### src/rtl/dcache_stall_ctrl.sv
// Direct-mapped, write-back, write-allocate data cache controller for the MEM stage.
// Stalls the pipeline while a dirty victim is written back and the missing line is refilled.
module dcache_stall_ctrl #(
  parameter int IDX_W  = 4,
  parameter int LINE_W = 128
) (
  input  logic              clk_i,
  input  logic              rst_i,
  input  logic              cpu_read_i,
  input  logic              cpu_write_i,
  input  logic [31:0]       cpu_addr_i,
  input  logic [31:0]       cpu_wdata_i,
  output logic [31:0]       cpu_rdata_o,
  output logic              stall_o,
  output logic              mem_req_o,
  output logic              mem_we_o,
  output logic [31:0]       mem_addr_o,
  output logic [LINE_W-1:0] mem_wdata_o,
  input  logic              mem_ack_i,
  input  logic [LINE_W-1:0] mem_rdata_i
);

  localparam int NUM_LINES = 1 << IDX_W;
  localparam int TAG_W     = 32 - IDX_W - 4;

  typedef enum logic [1:0] {IDLE, WRITEBACK, ALLOCATE} state_t;

  state_t state, next_state;

  logic [TAG_W-1:0]  tag_mem  [NUM_LINES];
  logic [LINE_W-1:0] data_mem [NUM_LINES];
  logic [NUM_LINES-1:0] valid;
  logic [NUM_LINES-1:0] dirty;

  logic [1:0]       word_sel;
  logic [IDX_W-1:0] idx;
  logic [TAG_W-1:0] req_tag;
  logic             req;
  logic             hit;
  logic             ack;
  logic             write_hit;
  logic             refill;
  logic [31:0]      next_addr;
  logic [LINE_W-1:0] next_wdata;
  logic             unused_bits;

  assign word_sel    = cpu_addr_i[3:2];
  assign idx         = cpu_addr_i[IDX_W+3:4];
  assign req_tag     = cpu_addr_i[31:IDX_W+4];
  assign unused_bits = ^cpu_addr_i[1:0];

  assign req       = cpu_read_i | cpu_write_i;
  assign hit       = valid[idx] && (tag_mem[idx] == req_tag);
  assign ack       = mem_ack_i && mem_req_o;
  assign write_hit = (state == IDLE) && cpu_write_i && hit;
  assign refill    = (state == ALLOCATE) && ack;

  assign stall_o     = (state != IDLE) || (req && !hit);
  // A simultaneous read+write is a write, so it never returns load data.
  assign cpu_rdata_o = ((state == IDLE) && cpu_read_i && !cpu_write_i && hit)
                       ? data_mem[idx][{word_sel, 5'b0} +: 32] : 32'h0;

  always_ff @(posedge clk_i or posedge rst_i) begin
    if (rst_i) state <= IDLE;
    else       state <= next_state;
  end

  always_comb begin
    next_state = state;
    case (state)
      IDLE: begin
        if (req && !hit)
          next_state = (valid[idx] && dirty[idx]) ? WRITEBACK : ALLOCATE;
      end
      WRITEBACK: if (ack) next_state = ALLOCATE;
      ALLOCATE:  if (ack) next_state = IDLE;
      default:   next_state = IDLE;
    endcase
  end

  always_comb begin
    next_addr  = 32'h0;
    next_wdata = '0;
    case (next_state)
      WRITEBACK: begin
        next_addr  = {tag_mem[idx], idx, 4'b0};
        next_wdata = data_mem[idx];
      end
      ALLOCATE: next_addr = {req_tag, idx, 4'b0};
      default: ;
    endcase
  end

  // Memory-side outputs come from the next state so they hold steady for a whole request.
  always_ff @(posedge clk_i or posedge rst_i) begin
    if (rst_i) begin
      mem_req_o   <= 1'b0;
      mem_we_o    <= 1'b0;
      mem_addr_o  <= 32'h0;
      mem_wdata_o <= '0;
    end else begin
      mem_req_o   <= (next_state != IDLE);
      mem_we_o    <= (next_state == WRITEBACK);
      mem_addr_o  <= next_addr;
      mem_wdata_o <= next_wdata;
    end
  end

  always_ff @(posedge clk_i or posedge rst_i) begin
    if (rst_i) begin
      valid <= '0;
      dirty <= '0;
    end else if (refill) begin
      valid[idx] <= 1'b1;
      dirty[idx] <= 1'b0;
    end else if (write_hit) begin
      dirty[idx] <= 1'b1;
    end
  end

  // Tag and data storage is deliberately left without reset; valid bits guard it.
  always_ff @(posedge clk_i) begin
    if (refill) begin
      data_mem[idx] <= mem_rdata_i;
      tag_mem[idx]  <= req_tag;
    end else if (write_hit) begin
      data_mem[idx][{word_sel, 5'b0} +: 32] <= cpu_wdata_i;
    end
  end

endmodule
### config.mk
export PLATFORM = asap7
export DESIGN_NAME = dcache_stall_ctrl
export DESIGN_NICKNAME = d
export VERILOG_FILES = /design/src/rtl/dcache_stall_ctrl.sv
export SDC_FILE = /design/constraint.sdc
export NUM_CORES = 2
export LEC_CHECK = 0
export BUFFER_PORTS_ARGS = -buffer_cell BUFx4_ASAP7_75t_R
export CAP_MARGIN = 20
export CORE_UTILIZATION = 47
export CORNER = BC
export CTS_CLUSTER_SIZE = 28
export DETAILED_ROUTE_END_ITERATION = 8
export PLACE_DENSITY = 0.61
export SYNTH_ARGS = -nofsm -noshare
export SYNTH_HDL_FRONTEND = slang
export SYNTH_SLANG_ARGS = --single-unit
### constraint.sdc
# times in ps, capacitances in fF
create_clock -name clk_i -period 670 [get_ports clk_i]
set_input_delay 67 -clock clk_i [delete_from_list [all_inputs] [get_ports clk_i]]
set_output_delay 67 -clock clk_i [all_outputs]
set_load 5 [all_outputs]
==> key figures <==
Status
  – Outcome: finished with violations
  – Failing checks: max-slew violations, negative setup slack

Critical path
  – Crit Path Max Fanout: 175
  – CP Capture Type: flop
  – Crit start category: primary input
  – Worst EP arrival: 858 ps
  – WS Path Type: in -> reg
  – Flop2flop setup slack: 27 ps
  – Worst Path Required: 757 ps

Power
  – Worst VDD drop: 4274 uV
  – Design Power: 24.30 mW
  – Pleak: 1289 nW
  – Pwr/cell area: 11740 mW/mm^2

Synthesis
  – Synth top area share: 35.28%
  – Asr flop ratio synth: 7.282%
  – Avg Cell Area, Syn: 0.1413 um^2
  – Post-synth top area cell: DFFHQNx1
  – Netlist Area Pre-Place: 0.002010 mm^2
  – List of most frequent post-synthesis cells: 2432 x DFFHQNx1, 2045 x AO22x1, 1998 x AOI22x1
  – Post-synthesis cell count: 14230
  – Synth top area cells: DFFHQNx1 35%, AOI22x1 14%, AO22x1 13%
  – Seq cells post-synth: 2623
  – Seq/Total Area, Yosys: 38.88%
  – Main synth FF type: DFFHQNx1
  – Most common cell in the netlist: DFFHQNx1
  – Yosys warnings: 1
  – Yosys cell types: 42

GRT
  – Vias in the first global route: 132900
  – First-pass GRT wire length: 99.00 mm
  – Largest net degree at the start of global routing: 176
  – Congestion Overflow GR: 0
  – Gr usage total: 18.55%

Worst hold path
  – Worst Hold Class: in -> reg

Flow run
  – MaxCap Viol Count: 0

CTS
  – Setup bufs post-CTS: 0
  – CTS tree: done
  – CTS max path bufs: 4
  – CTS root buf: BUFx16f
  – Clock-pin slew of the registers on the worst-case setup and hold paths: 21 ps
  – Clock Latency Late Sink: 110 ps
  – Sink Count: 2623
  – CTS H-Tree Depth: 4
  – CTS Buf Count: 146

Die
  – Core ar.: 0.004252 mm^2
  – I/O pin count: 392
  – Initial Util: 47.28%
  – Die area: 0.004542 mm^2
  – Die Y: 67.40 um
  – Width of the die: 67.40 um
  – Rows: 241

Timing
  – Crit path time final: 770.9 ps
  – Final setup viols: 171
  – Maximum clock rate: 1297 MHz
  – Final hold slack: 21.18 ps
  – Worst-Margin Slew: 531.7 ps
  – Clk_skew: 15.13 ps
  – Period utilization: 115.1%
  – Hold Violations, Final: 0
  – RSZ-0062 raised after global routing: false
  – Pins over their slew limit: 172
  – Final worst slack: -100.9 ps
  – Slew margin rel.: -66.17%

Detailed routing
  – Wire length per cell: 5.127 um
  – Routed M3 length: 34.58 mm
  – M2 WL: 23.30 mm
  – Vias: 158500
  – Post-DRT Antenna Nets: 0
  – Drt total wl: 74.13 mm
  – M4 Wirelength: 12.63 mm
  – Final routed DRC violation total: 0
  – Drt initial violations: 4027
  – Vias/cell: 10.96
  – Drt first pass iters: 5

Layout
  – Final core utilization: 48.68%
  – FF/Latch Area: 781.6 um^2
  – Total Nets Final: 13820
  – Share of layout cells above drive strength 1: 19.75%
  – Synthesis-to-finish area growth: 2.976%
  – Design area: 0.002070 mm^2
  – Fillers: 19790
  – Ant. Diodes: 0
  – Area of the multi-input gates: 0.001035 mm^2

Placed design
  – HPWL Detailed: 44.12 mm
  – Port bufs: 385
  – Routability cong.: 0.6193
  – Post-Place Cell Area: 0.001980 mm^2
  – Dpl ws: 23.67 ps
[final timing paths]
path                             startpoint               end  depth (start not counted)
setup / recovery              cpu_addr_i[4]   data_mem[5][56]                         15
hold / removal              mem_rdata_i[35]  data_mem[12][35]                          4
setup reg to reg             tag_mem[7][23]   data_mem[5][56]                         12
hold reg to reg            data_mem[14][98]  data_mem[14][98]                          1
max in group asynchronous             rst_i    mem_wdata_o[6]                          7
min in group asynchronous             rst_i  mem_wdata_o[120]                          6
[sequential cells by signal (all words and copies together) (netlist names)]
signal	flops
state	2
mem_addr_o	28
data_mem	2048
valid	16
tag_mem	384
dirty	16
mem_wdata_o	128
mem_req_o	1
[power breakdown]
group	internal [mW]	switching, mW
combinational	3.17	2.75
clock	3.38	2.31
sequential	10.6	2.06
[cell families after synthesis]
logic type             Yosys count  synth area share, %
other                            2             0.004352
flip-flops                    2623                38.88
AO/OA/AOI/OAI                 6124                40.07
buffers and inverters         2941                9.753
XOR/XNOR                         8              0.06383
AND/OR/NAND/NOR               2532                11.23
[repair_timing]
| item | 4_1_cts | 5_1_grt |
|---|---|---|
| hold endpoints to repair | 558 | 0 |
| gates resized for setup | 0 | 7 |
| hold buffers | 133 | 0 |
| setup endpoints to repair | 0 | 71 |
[placed cells by master (no fill, tap or decap), types with 11 or more instances in the layout]
| cell | n |
|---|---|
| NOR2x1 | 302 |
| DFFHQNx1 | 2432 |
| BUFx2 | 156 |
| BUFx24 | 141 |
| OR3x1 | 691 |
| AO21x1 | 547 |
| BUFx4f | 17 |
| BUFx6f | 131 |
| NOR2x2 | 22 |
| BUFx3 | 315 |
| OR4x1 | 31 |
| AND2x2 | 476 |
| AOI21x1 | 100 |
| AO32x1 | 33 |
| AND3x1 | 53 |
| AO22x1 | 2045 |
| BUFx12 | 22 |
| AO211x2 | 11 |
| AOI211x1 | 35 |
| NOR3x1 | 15 |
| OAI21x1 | 27 |
| DFFASRHQNx1 | 191 |
| INVx3 | 27 |
| OA21x2 | 71 |
| NAND2x1 | 714 |
| OA33x2 | 19 |
| OR2x2 | 49 |
| OAI22x1 | 453 |
| OA22x2 | 65 |
| INVx1 | 1010 |
| AND4x1 | 120 |
| BUFx4 | 383 |
| TIEHIx1 | 191 |
| BUFx16f | 17 |
| AND3x2 | 20 |
| OR5x1 | 13 |
| OA211x2 | 703 |
| AOI22x1 | 1998 |
[through the flow]
stage               cells  TNS (ps)
detailed placement  14060         0
CTS                 14460         0
floorplan           14420         0
global route        14460         0
finish              14460    -10210
global placement    14050         0
[cell type report]
class | count | area share (%)
multi-input cells | 8664 | 50.03
flip-flops and latches | 2623 | 37.76
repair buffers | 975 | 4.750
clock buffers | 219 | 3.651
inverters | 1014 | 2.151
well taps | 725 | 1.021
tie cells | 195 | 0.4121
clock inverters | 44 | 0.2289
[worst max-delay path, stage by stage]
cell and delay, ps:
BUFx2 11, BUFx8 23, INVx3 58, BUFx6f 36, AND2x2 41, AO221x1 31, OA221x2 33, XOR2x2 29
OR5x1 22, NOR3x1 15, AND5x2 29, BUFx6f 18, BUFx6f 46, AO22x1 83, AOI22x1 13
[per-layer routing]
metal  global-route usage (%)  vias up  part of all wire (%)
M5                      5.277       54                   4.7
M1                          -    51190                     -
M2                      39.90    89890                    31
M4                      8.966     1714                    17
M7                     0.1914        -                  0.14
M6                    0.05493       22                 0.078
M3                      36.81    15650                    47
Note: power is estimated with default switching activity, not from simulation.
